**config.mk**
```make
export PLATFORM = asap7
export DESIGN_NAME = dcache_refill_unit
export DESIGN_NICKNAME = d
export VERILOG_FILES = /design/src/rtl/dcache_pkg.sv /design/src/rtl/dcache_line_buf.sv /design/src/rtl/dcache_refill_unit.sv
export SDC_FILE = /design/constraint.sdc
export NUM_CORES = 1
export LEC_CHECK = 0
export BUFFER_PORTS_ARGS = -buffer_cell BUFx4_ASAP7_75t_R
export CAP_MARGIN = 30
export CORE_MARGIN = 0.5
export CORE_UTILIZATION = 28
export CORNER = BC
export CTS_CLUSTER_SIZE = 20
export DETAILED_ROUTE_END_ITERATION = 7
export HOLD_SLACK_MARGIN = 6.0
export PLACE_DENSITY_LB_ADDON = 0.2
export RECOVER_POWER = 100
export REMOVE_ABC_BUFFERS = 1
export SYNTH_ARGS = -nofsm -noshare
export SYNTH_HDL_FRONTEND = slang
export SYNTH_SLANG_ARGS = --single-unit
```
**constraint.sdc**
```tcl
# times in ps, capacitances in fF
create_clock -name clk -period 535 [get_ports clk]
set_clock_uncertainty 15 [all_clocks]
set_input_delay 53.5 -clock clk [delete_from_list [all_inputs] [get_ports clk]]
set_output_delay 53.5 -clock clk [all_outputs]
set_load 2 [all_outputs]
```
**src/rtl/dcache_pkg.sv**
```systemverilog
// Shared Dcache constants, refill FSM state encoding and line packing helper.
package dcache_pkg;

    localparam int LINE_WORDS = 8;
    localparam int WORD_W     = 32;
    localparam int OFFSET_W   = $clog2(LINE_WORDS) + 2;

    typedef enum logic [1:0] {
        IDLE = 2'd0,
        WB   = 2'd1,
        RD   = 2'd2,
        DONE = 2'd3
    } refill_state_e;

    // Returns the input line with word idx replaced; word i lives at [i*WORD_W +: WORD_W].
    function automatic logic [LINE_WORDS*WORD_W-1:0] line_set_word(
        input logic [LINE_WORDS*WORD_W-1:0] line,
        input int unsigned                  idx,
        input logic [WORD_W-1:0]            word
    );
        logic [LINE_WORDS*WORD_W-1:0] res;
        res = line;
        res[idx*WORD_W +: WORD_W] = word;
        return res;
    endfunction

endpackage

```
**src/rtl/dcache_line_buf.sv**
```systemverilog
// Refill line buffer: one synchronous word-write port, whole line readable flat.
module dcache_line_buf #(
    parameter int WORDS  = 8,
    parameter int DATA_W = 32
) (
    input  logic                       clk,
    input  logic                       rst,
    input  logic                       we,
    input  logic [$clog2(WORDS)-1:0]   waddr,
    input  logic [DATA_W-1:0]          wdata,
    output logic [WORDS*DATA_W-1:0]    line
);

    logic [WORDS-1:0][DATA_W-1:0] mem_q, mem_d;

    // Next buffer contents: overwrite the addressed word on a write.
    always_comb begin
        mem_d = mem_q;
        if (we) mem_d[waddr] = wdata;
    end

    // Buffer register; reset clears any partially fetched line.
    always_ff @(posedge clk) begin
        if (rst) mem_q <= '0;
        else     mem_q <= mem_d;
    end

    assign line = mem_q;

endmodule

```
**src/rtl/dcache_refill_unit.sv**
```systemverilog
// Dcache miss engine: optional dirty-victim writeback, then word-by-word line fill.
module dcache_refill_unit #(
    parameter int ADDR_W     = 32,
    parameter int DATA_W     = 32,
    parameter int LINE_WORDS = 8
) (
    input  logic                         clk,
    input  logic                         rst,
    input  logic                         miss_req,
    input  logic [ADDR_W-1:0]            miss_addr,
    input  logic                         wb_en,
    input  logic [ADDR_W-1:0]            wb_addr,
    input  logic [LINE_WORDS*DATA_W-1:0] wb_data,
    output logic                         busy,
    output logic                         refill_done,
    output logic [LINE_WORDS*DATA_W-1:0] refill_data,
    output logic                         mem_req,
    output logic                         mem_we,
    output logic [ADDR_W-1:0]            mem_addr,
    output logic [DATA_W-1:0]            mem_wdata,
    input  logic                         mem_ack,
    input  logic [DATA_W-1:0]            mem_rdata
);
    import dcache_pkg::*;

    localparam int CNT_W = $clog2(LINE_WORDS);
    localparam int OFF_W = CNT_W + 2;
    localparam int TAG_W = ADDR_W - OFF_W;

    refill_state_e                  state_q, state_d;
    logic [CNT_W-1:0]               cnt_q, cnt_d;
    logic [TAG_W-1:0]               miss_base_q, miss_base_d;
    logic [TAG_W-1:0]               wb_base_q, wb_base_d;
    logic [LINE_WORDS-1:0][DATA_W-1:0] victim_q, victim_d;
    logic                           last_word;
    logic                           buf_we;

    assign last_word = (cnt_q == CNT_W'(LINE_WORDS - 1));

    // FSM next state, counter, latches and memory-port outputs. Outputs depend
    // only on registered state, so they are stable while waiting for mem_ack.
    always_comb begin
        state_d     = state_q;
        cnt_d       = cnt_q;
        miss_base_d = miss_base_q;
        wb_base_d   = wb_base_q;
        victim_d    = victim_q;
        busy        = (state_q != IDLE);
        refill_done = 1'b0;
        mem_req     = 1'b0;
        mem_we      = 1'b0;
        mem_addr    = '0;
        mem_wdata   = '0;
        buf_we      = 1'b0;
        unique case (state_q)
            IDLE: begin
                if (miss_req) begin
                    miss_base_d = miss_addr[ADDR_W-1:OFF_W];
                    wb_base_d   = wb_addr[ADDR_W-1:OFF_W];
                    victim_d    = wb_data;
                    cnt_d       = '0;
                    state_d     = wb_en ? WB : RD;
                end
            end
            WB: begin
                mem_req   = 1'b1;
                mem_we    = 1'b1;
                // Offset field replaced outright: no carry into tag/index.
                mem_addr  = {wb_base_q, cnt_q, 2'b00};
                mem_wdata = victim_q[cnt_q];
                if (mem_ack) begin
                    cnt_d = cnt_q + CNT_W'(1);
                    if (last_word) state_d = RD;
                end
            end
            RD: begin
                mem_req  = 1'b1;
                mem_addr = {miss_base_q, cnt_q, 2'b00};
                if (mem_ack) begin
                    buf_we = 1'b1;
                    cnt_d  = cnt_q + CNT_W'(1);
                    if (last_word) state_d = DONE;
                end
            end
            DONE: begin
                refill_done = 1'b1;
                state_d     = IDLE;
            end
            default: state_d = IDLE;
        endcase
    end

    // State, counter and latched request registers; reset aborts any burst.
    always_ff @(posedge clk) begin
        if (rst) begin
            state_q     <= IDLE;
            cnt_q       <= '0;
            miss_base_q <= '0;
            wb_base_q   <= '0;
            victim_q    <= '0;
        end else begin
            state_q     <= state_d;
            cnt_q       <= cnt_d;
            miss_base_q <= miss_base_d;
            wb_base_q   <= wb_base_d;
            victim_q    <= victim_d;
        end
    end

    dcache_line_buf #(
        .WORDS  (LINE_WORDS),
        .DATA_W (DATA_W)
    ) u_line_buf (
        .clk   (clk),
        .rst   (rst),
        .we    (buf_we),
        .waddr (cnt_q),
        .wdata (mem_rdata),
        .line  (refill_data)
    );

endmodule

```
# Word level (Yosys, flattened, before mapping)
# Cells that the tools add are included.
[totals]
reg_bits = 571
input_bits = 357
wordCells = 63
[op_classes]
add_sub_neg = 1
magnitude_cmp = 2
eq_ne = 10
muxes = 22
reduce_logical = 8
[op_table]
columns = ["operator", "n"]
rows = [
  ["256-bit bitwise mux", 1],
  ["32-bit binary-select mux with 3-bit select", 1],
  ["32-bit demux with 3-bit select", 1],
  ["32-bit 2-to-1 mux", 3],
  ["32-bit one-hot mux with 2 select lines", 1],
  ["2-bit 2-to-1 mux", 6],
  ["2-bit != test, second input constant", 5],
  ["2-bit one-hot mux with 4 select lines", 1],
  ["3-bit 2-to-1 mux", 2],
  ["3-bit one-hot mux with 2 select lines", 1],
  ["1-bit 2-to-1 mux", 5],
  ["5-bit AND reduction", 1],
  ["2-bit == test, second input constant", 2],
  ["3-bit by 4-bit < comparator with 1-bit output, second input constant", 1],
  ["2-bit nonzero test", 2],
  ["3-bit by 1-bit adder with 3-bit output, second input constant", 1],
  ["3-bit == test, second input constant", 1],
  ["3-bit by 1-bit >= comparator with 1-bit output, second input constant", 1],
  ["3-bit AND reduction", 1],
  ["2-bit by 1-bit == test with 1-bit output, second input constant", 1],
  ["2-bit logical NOT", 1],
  ["2-bit by 1-bit != test with 1-bit output, second input constant", 1],
  ["2-bit AND reduction", 1],
  ["2-bit OR reduction", 1],
  ["1-bit logical AND", 1],
]

# Depth between registers and ports, before layout
# Gate-level depths: netlist (run 1).
[logic_depth]
depth_word = 5
mapped_depth = 8
mapped_depth_nobuf = 5

# Modules after synthesis
# From an unflattened synthesis (run 1), not the netlist that was laid out.
[hier_totals]
cells_unflattened = 2770
area_unflattened_um2 = 372.359
[modules_own_cells]
columns = ["mod", "instances", "cells_per_inst", "area_per_inst_um2"]
rows = [
  ["dcache_refill_unit", 1, 1589, 217.679],
  ["dcache_line_buf", 1, 1181, 154.679],
]

# Worst setup path after synthesis (run 1)
# OpenSTA, ideal clock, no wires.
[synth_path]
kind = "register to output"
from = "register cnt_q[0]"
to = "output mem_wdata[22]"
t_arrival_ps = 164.7
t_required_ps = 466.5
path_slack_ps = 301.8
stages_incl_launch_ff = 8
path_buffers = 3
cell_sequence = "DFFHQNx1 -> BUFx6f -> BUFx3 -> BUFx2 -> AND2x2 -> AO21x1 -> AOI22x1 -> AND3x1"
[synth_via]
elab_chain_cells = 3
[synth_rtl]
columns = ["item", "line", "source"]
rows = [
  ["from (decl)", "dcache_refill_unit.sv:31", "logic [CNT_W-1:0] cnt_q, cnt_d;"],
  ["from (signal assigned)", "dcache_refill_unit.sv:103", "cnt_q <= cnt_d;"],
  ["32-bit binary-select mux with 3-bit select", "dcache_refill_unit.sv:70", "mem_wdata = victim_q[cnt_q];"],
  ["32-bit 2-to-1 mux (implied by the code)", "dcache_refill_unit.sv:70", ""],
  ["32-bit 2-to-1 mux", "dcache_refill_unit.sv:55", "unique case (state_q)"],
  ["to (decl)", "dcache_refill_unit.sv:20", "output logic [DATA_W-1:0] mem_wdata,"],
]
# No other way between the ends. The select of a mux whose other input is x is not followed.

# Worst setup path in the final report (run 1)
[layout_path]
from = "register state_q[0]"
to = "output mem_wdata[1]"
[layout_via]
elab_chain_cells = 2
[layout_rtl]
columns = ["item", "line", "source"]
rows = [
  ["from (decl)", "dcache_refill_unit.sv:30", "refill_state_e state_q, state_d;"],
  ["from (signal assigned)", "dcache_refill_unit.sv:102", "state_q <= state_d;"],
  ["2-bit by 1-bit == test with 1-bit output", "dcache_refill_unit.sv:55", ""],
  ["32-bit 2-to-1 mux", "dcache_refill_unit.sv:55", ""],
]
# No other way between the ends.

==> results of run 1 <==
## layer usage
metal  part of all wire [%]  up-vias  wire [microns]
M1                        -    11700               -
M2                       40    16400            4410
M3                       46     1669            5080
M4                      9.0      538             995
M5                      5.5        6             611
M6                        0        2               0
M7                    0.027        -               3
## worst min-delay path, delay by kind of cell
family                 cells  cell delay, ps
buffers and inverters      2              33
AO/OA/AOI/OAI              1              23
## repair_timing
item | in CTS | in global routing
hold endpoints to repair | 565 | 223
setup endpoints to repair | 0 | 0
hold buffers | 712 | 86
## flip-flops by register name (all words and copies together), names as in the netlist
register / flops
u_line_buf.line: 256
victim_q: 256
miss_base_q: 27
wb_base_q: 27
cnt_q: 3
state_q: 2
## final timing paths
path	cells after the start	startpoint	end	slack, ps
min	3	mem_rdata[24]	u_line_buf.line[152]	10
max	5	state_q[0]	mem_wdata[1]	79
max reg2reg	5	cnt_q[0]	u_line_buf.line[153]	80
min reg2reg	2	u_line_buf.line[10]	u_line_buf.line[10]	36
## area by class of cell
cell class / count / area (sq um) / area share, %
tie cells: 2 / 0.0875 / 0.0177
flip-flops and latches: 571 / 167 / 33.8
clock inverters: 3 / 0.846 / 0.172
repair buffers: 1508 / 130 / 26.4
well taps: 331 / 9.65 / 1.96
multi-input cells: 1557 / 159 / 32.2
inverters: 329 / 14.4 / 2.93
clock buffers: 48 / 12.3 / 2.51
## Yosys cell counts
cell type    n  share of area [%]
TIELOx1      1              0.012
OR3x1       33               0.80
BUFx2      174                3.5
INVx1      326                3.9
OAI22x1     27                1.1
OR5x1        4               0.13
AND4x1       1              0.028
NAND2x1    570                 14
OA211x2    632                 20
OR5x2        1              0.036
OA21x2       5               0.14
BUFx6f      30                1.2
AOI22x1     32                1.3
BUFx3       20               0.48
OR4x1        3              0.085
AO21x1      98                2.4
INVx2        3              0.048
NAND2x2      2              0.081
AOI21x1      1              0.032
OR2x2       34               0.82
NOR2x1       3              0.073
AND2x2      70                1.7
XOR2x2       1              0.044
OAI21x1      2              0.065
AND3x4       1              0.056
DFFHQNx1   571                 46
BUFx4f      25               0.81
AO22x1       1              0.036
AND4x2       1              0.032
AND3x1      35               0.85
## power breakdown
part	internal (W)	switching, W	total, W
clock network	0.000648	0.000603	0.00125
logic	0.000474	0.000328	0.000802
registers	0.00174	0.0000732	0.00182
## per-stage QoR
| stage | cell area (sq um) | utilization [%] | TNS (ps) |
|---|---|---|---|
| final | 493 | 38.6 | 0 |
| after global routing | 493 | 38.6 | 0 |
| after CTS | 489 | 38.3 | 0 |
| after detailed placement | 424 | 33.2 | 0 |
| after global placement | 422 | 33.0 | 0 |
| after floorplan | 340 | - | -449029 |
## cells by family after synthesis
| group | count (synthesis) | synth area share (%) |
|---|---|---|
| simple gates | 758 | 18.5 |
| xor+xnor | 1 | 0.0444 |
| flops | 571 | 46.1 |
| compound gates | 798 | 25.4 |
| other cells | 1 | 0.0121 |
| buf+inv | 578 | 10.0 |
==> metrics, run 1 <==
status finished with violations; violated checks max-capacitance violations, max-slew violations; fmax 2190 MHz; critical path type reg -> out; Placer Congestion 0.559; Design Power 0.00387 W; CP peak stage delay 86 ps; DR iter-0 viols 578; total CTS buffers 35; Die Wd 36.9 microns; final wirelength 11.1 mm; vias in the first global route 26900; Via-to-Cell Ratio 6.99; height of the die 36.9 microns; Synth cell types 30; worst hold slack 9.61 ps; die area 0.00136 sq mm; crit-path cells INVx1, NAND2x2, INVx1, AND3x1, BUFx4; Congestion Overflow GR 0; Clock transition at path regs 22 ps; unrepaired setup endpoints after global routing false; num ports 681; largest net degree at the start of global routing 101; DP Cell Count 3500; most frequent cells in the layout BUFx2 (827), BUFx4 (668), OA211x2 (632); worst slack, placed 172 ps; Worst VDD drop 2.66 mV; Post-Synthesis Cells 2707; Syn-to-layout area delta 36.4%; period utilisation layout 85.3%; Worst Path Buf+Inv 3; DRT Pass-1 Iters 4; WL per Instance 2.55 microns; slack of the critical path 78.8 ps; post-synthesis sequential area ratio 46.1%; M4 GRT Util 3.26%; Worst path most repeated cell INVx1; core box area 0.00128 sq mm; first-pass GRT wire length 15.7 mm; critical path launch point type register; CP top delay family buffers and inverters; syn avg cell area 0.134 sq um; most common cell after layout, fill and taps aside BUFx2; CTS tree done; final setup violation count 0; max-cap viol count 1; fill cell count 6356; DRT antenna net count 0; Rel. slew slack -9.05%; PortBufs 668; Core Rows 132; GR Layer Usage M3 18.0%; post-CTS resize count 0; CP Data Required Time 467 ps; post-CTS setup buffer count 0; Setup crit end kind output port; CTS sink cnt 571; crit-path max FO 34; Lkg Pwr 325 nW; Initial Util 28.3%; Remaining DRCs 0; layout cell share with drive strength beyond 1 57.4%; global route hottest layer M2; synth warn 1; actual slew at the worst max-slew pin 349 ps; n_diodes 0; worst skew pair latency 76 ps; Tot GR Track Use 9.33%; Tmin final 456 ps; Crit path arrival time 388 ps; ratio of total power to cell area 7850 mW/mm^2; Pins Over Slew Limit 37; mapped cell area 362 sq um; CP max stage cell INVx1; Nets 4361; Finished Layout Cells 4349; Post-DP HPWL 7.19 mm; clock root cell BUFx8; #FFs+latches synth 571; Hold Crit Class in -> reg; htree depth 2; GR Layer Usage M2 21.3%; CTS max path bufs 3; Final Hold Viols 0; via count 30400
Power figures use the tool's default switching activity.
==> run 2, diff against run 1 <==
Settings changed: CORE_UTILIZATION 28 to 40.
==> metrics, run 2 (synthesis gave the netlist of run 1 again) <==
status finished with violations; violated checks max-capacitance violations, max-slew violations; Rel. slew slack -10.6%; Placer Congestion 0.586; Post-DP HPWL 6.50 mm; final setup violation count 0; WL per Instance 2.42 microns; Multi-input gate area 159 sq um; most frequent cells in the layout BUFx2 (713), BUFx4 (668), OA211x2 (632); setup TNS 0 ps; most common cell after layout, fill and taps aside BUFx2; Tmin final 482 ps; layout cell share with drive strength beyond 1 56.1%; final wirelength 10.1 mm; CP Data Required Time 578 ps; height of the die 31.1 microns; M4 WL post-DR 1.09 mm; Worst VDD drop 2.78 mV; worst skew pair latency 71 ps; CTS Hold Buffers Added 690; core box area 900 sq um; Initial Util 40.2%; Pins Over Slew Limit 83; ratio of total power to cell area 7760 mW/mm^2; WL M3 4.70 mm; period utilisation layout 90.1%; CP peak stage delay 142 ps; Congestion Overflow GR 0; Lkg Pwr 317 nW; DRT Pass-1 Iters 4; critical path type reg -> reg; Die Wd 31.1 microns; Setup crit end kind register; Via-to-Cell Ratio 7.21; total CTS buffers 34; clock root cell BUFx8; htree depth 2; Clock transition at path regs 14 ps; top layer in use M6; fill cell count 4467; Design Power 0.00373 W; PortBufs 668; post-CTS resize count 0; Final Hold Viols 0; post-CTS setup buffer count 0; vias in the first global route 28000; critical path launch point type register; DR iter-0 viols 773; n_diodes 0; crit-path max FO 62; Tot GR Track Use 12.2%; CP max stage cell OR3x1; DRT antenna net count 0; CTS max path bufs 3; Nets 4244; CTS sink cnt 571; CTS tree done; num ports 681; Crit path arrival time 525 ps; max-cap viol count 2; post-route M2 wirelength 3.76 mm; die area 965 sq um; first-pass GRT wire length 15.1 mm; Remaining DRCs 0; fmax 2080 MHz; unrepaired setup endpoints after global routing false; largest net degree at the start of global routing 152; via count 30100; Syn-to-layout area delta 33.0%; crit-path cells INVx1, OR3x1, BUFx2, NAND2x1, OA211x2; actual slew at the worst max-slew pin 354 ps; Reg area 167 sq um; Core Rows 111; Hold Crit Class in -> reg
-- run 2: cell count changes in the layout (fill, tap and decap cells not counted), sizes merged --
cell     delta
BUF       -123
INV         +1
CKINVDC     -1
-- run 2: area by class of cell --
class,instances,share of cell area (%)
Clock inverter,3,0.139
Tie cell,2,0.0182
Inverter,329,3.00
Clock buffer,41,2.24
Sequential cell,571,34.6
Timing Repair Buffer,1392,25.3
Tap cell,278,1.69
Multi-Input combinational cell,1557,33.0
-- run 2: metrics by stage --
step                      std cells  cell area, sq um  hold WS (ps)  worst slack, ps  utilization [%]
after floorplan                2459               340          39.4            -1107                -
after global placement         3434               419          36.3              164             46.6
after detailed placement       3439               421          36.2              163             46.8
after CTS                      4173               483          6.13             84.3             53.6
after global routing           4173               481          7.79             35.6             53.5
final                          4173               481          12.2             53.2             53.5
-- run 2: final timing paths --
kind / cells past startpoint / end / start / slack [ps]
worst min register to register: 2 / u_line_buf.line[18] / u_line_buf.line[18] / 37
worst min-delay path: 3 / u_line_buf.line[120] / mem_rdata[24] / 12
worst max register to register: 5 / miss_base_q[3] / state_q[1] / 53
worst max-delay path: 5 / miss_base_q[3] / state_q[1] / 53
-- run 2: worst max-delay path: cells and delay by family, from the launching register on --
kind	cells	cell delay, ps
buffers and inverters	2	128
DFF	1	79
and+or+nand+nor	2	173
AOI/OAI and AO/OA	1	24
-- run 2: routing by layer --
| layer | track usage, % | vias to the layer above |
|---|---|---|
| M7 | 0 | - |
| M3 | 24.1 | 2018 |
| M4 | 3.93 | 483 |
| M5 | 3.83 | 6 |
| M6 | 0 | 0 |
| M2 | 27.7 | 16100 |
| M1 | - | 11500 |
-- run 2: power by group --
group	leakage (nW)	internal [W]	total [W]	switching (W)
clock network	11.1	0.000568	0.00114	0.000575
logic	213	0.000451	0.000766	0.000315
registers	93.0	0.00174	0.00182	0.0000774
total	317	0.00276	0.00373	0.000967
==> run 3, diff against run 2 <==
Settings changed: ABC_AREA set to 1.
==> metrics, run 3 <==
most common cell after layout, fill and taps aside BUFx2; Reg area 167 sq um; layout cell share with drive strength beyond 1 50.3%; Initial Util 40.4%; crit-path max FO 18; total CTS buffers 35; Multi-input gate area 214 sq um; critical path type reg -> out; Nets 4972; Remaining DRCs 0; end of the critical path mem_wdata[8]; commonest cells in the netlist DFFHQNx1 (571), AOI21x1 (522), OA21x2 (411); actual slew at the worst max-slew pin 288 ps; cell with the most instances after synthesis DFFHQNx1; Synth Flop Type DFFHQNx1; period utilisation layout 88.0%; R2R Setup Slk 68 ps; #FFs+latches synth 571; DR iter-0 viols 389; height of the die 33.6 microns; fmax 2120 MHz; DRT antenna net count 0; die area 0.00113 sq mm; post-synth top area cell DFFHQNx1; ratio of total power to cell area 11400 mW/mm^2; Core Rows 120; CTS sink cnt 571; PortBufs 668; Via-to-Cell Ratio 6.86; final wirelength 11.3 mm; async set-reset flop share out of synthesis 0%; syn avg cell area 0.135 sq um; Pins Over Slew Limit 0; top cells by area, synth DFFHQNx1 (39%), AOI21x1 (14%), OA21x2 (9.9%); Critical R2R Capture victim_q[3]; clock root cell BUFx8; unrepaired setup endpoints after global routing false; n_diodes 0; Yosys top cell area share 39.2%; Synth cell types 30; Tot GR Track Use 11.7%; mapped cell area 425 sq um; WL per Instance 2.30 microns; Hold Crit Class in -> reg; Die Wd 33.6 microns; Tmin final 471 ps; most frequent cells in the layout BUFx2 (1037), BUFx4 (667), DFFHQNx1 (569); largest net degree at the start of global routing 82; max-cap viol count 0; num ports 681; Post-Synthesis Cells 3141; synth warn 1; status finished clean; core box area 0.00105 sq mm; CTS tree done; CP Data Required Time 467 ps; M4 WL post-DR 1.33 mm; via count 33800; Lkg Pwr 357 nW; CTS max path bufs 3; fill cell count 5487; CP Launch Point state_q[1]; worst skew pair latency 74 ps; WL M3 5.20 mm; DRT Pass-1 Iters 3; Placer Congestion 0.553; first-pass GRT wire length 16.7 mm; critical path launch point type register; htree depth 2; Worst VDD drop 4.96 mV; post-route M2 wirelength 4.40 mm; Post-DP HPWL 7.42 mm; setup TNS 0 ps; final setup violation count 0; Congestion Overflow GR 0; post-CTS setup buffer count 0; worst hold slack 8.87 ps; Setup crit end kind output port; Critical R2R Launch state_q[0]; Crit path arrival time 402 ps; post-synthesis sequential area ratio 39.2%; Syn-to-layout area delta 33.6%; Final Hold Viols 0; FF-to-FF path depth 6; Rel. slew slack 10.2%; vias in the first global route 30300; Clock transition at path regs 14 ps
run 3: stage by stage:
stage	util (%)	instance area, sq um	cells	worst slack (ps)	power [W]
after floorplan	-	398	2829	-895	0.00422
after global placement	45.9	484	3872	154	0.00494
after detailed placement	45.9	484	3872	152	0.00494
after CTS	52.5	553	4702	97.1	0.00641
after global routing	53.9	568	4923	45.6	0.00665
final	53.9	568	4923	64.0	0.00645
run 3: layout make-up:
cell class	instances	area share, %
tap	301	1.54
multi-input combinational	1872	37.7
clock inverter	5	0.162
sequential	571	29.3
timing repair buffer	1749	26.3
inverter	384	2.99
tie	2	0.0154
clock buffer	39	1.96
run 3: critical path, stage by stage, from the launching register on:
cell      delay [ps]
DFFHQNx1          63
INVx1             37
NOR2x2            10
BUFx2             47
INVx2             58
BUFx2             50
AOI21x1           18
BUFx4             22
run 3: logic make-up (layout without fill, tap and decap cells):
group           Yosys count  count (layout)  synth area share, %
compound gates         1330            1330                 35.7
simple gates            540             540                 14.7
flops                   571             571                 39.2
xor+xnor                  2               2               0.0754
other cells               1               2               0.0103
buf+inv                 697            2177                 10.4
run 3: worst min path at each step:
stage,startpoint,to,cells past startpoint
after floorplan,u_line_buf.line[224],u_line_buf.line[224],1
after global placement,u_line_buf.line[249],u_line_buf.line[249],1
after detailed placement,u_line_buf.line[246],u_line_buf.line[246],1
after CTS,wb_data[240],victim_q[240],2
after global routing,rst,victim_q[170],4
final,rst,victim_q[170],4
run 3: timing repair:
| action | in CTS | in global routing |
|---|---|---|
| hold buffers | 786 | 219 |
| endpoints found under the hold margin | 571 | 308 |
| resized for setup | 0 | 0 |
run 3: layer usage:
layer,global-route usage (%),up-vias
M5,2.61,8
M2,27.7,18400
M4,4.79,376
M3,22.2,1767
M1,-,13300
M7,0,-
M6,0,0
run 3: power breakdown:
part	switching [W]	leakage, nW	total, W	internal (W)
Sequential	0.000198	93.1	0.00230	0.00210
Clock	0.000600	11.8	0.00120	0.000599
Combinational	0.00168	252	0.00295	0.00127
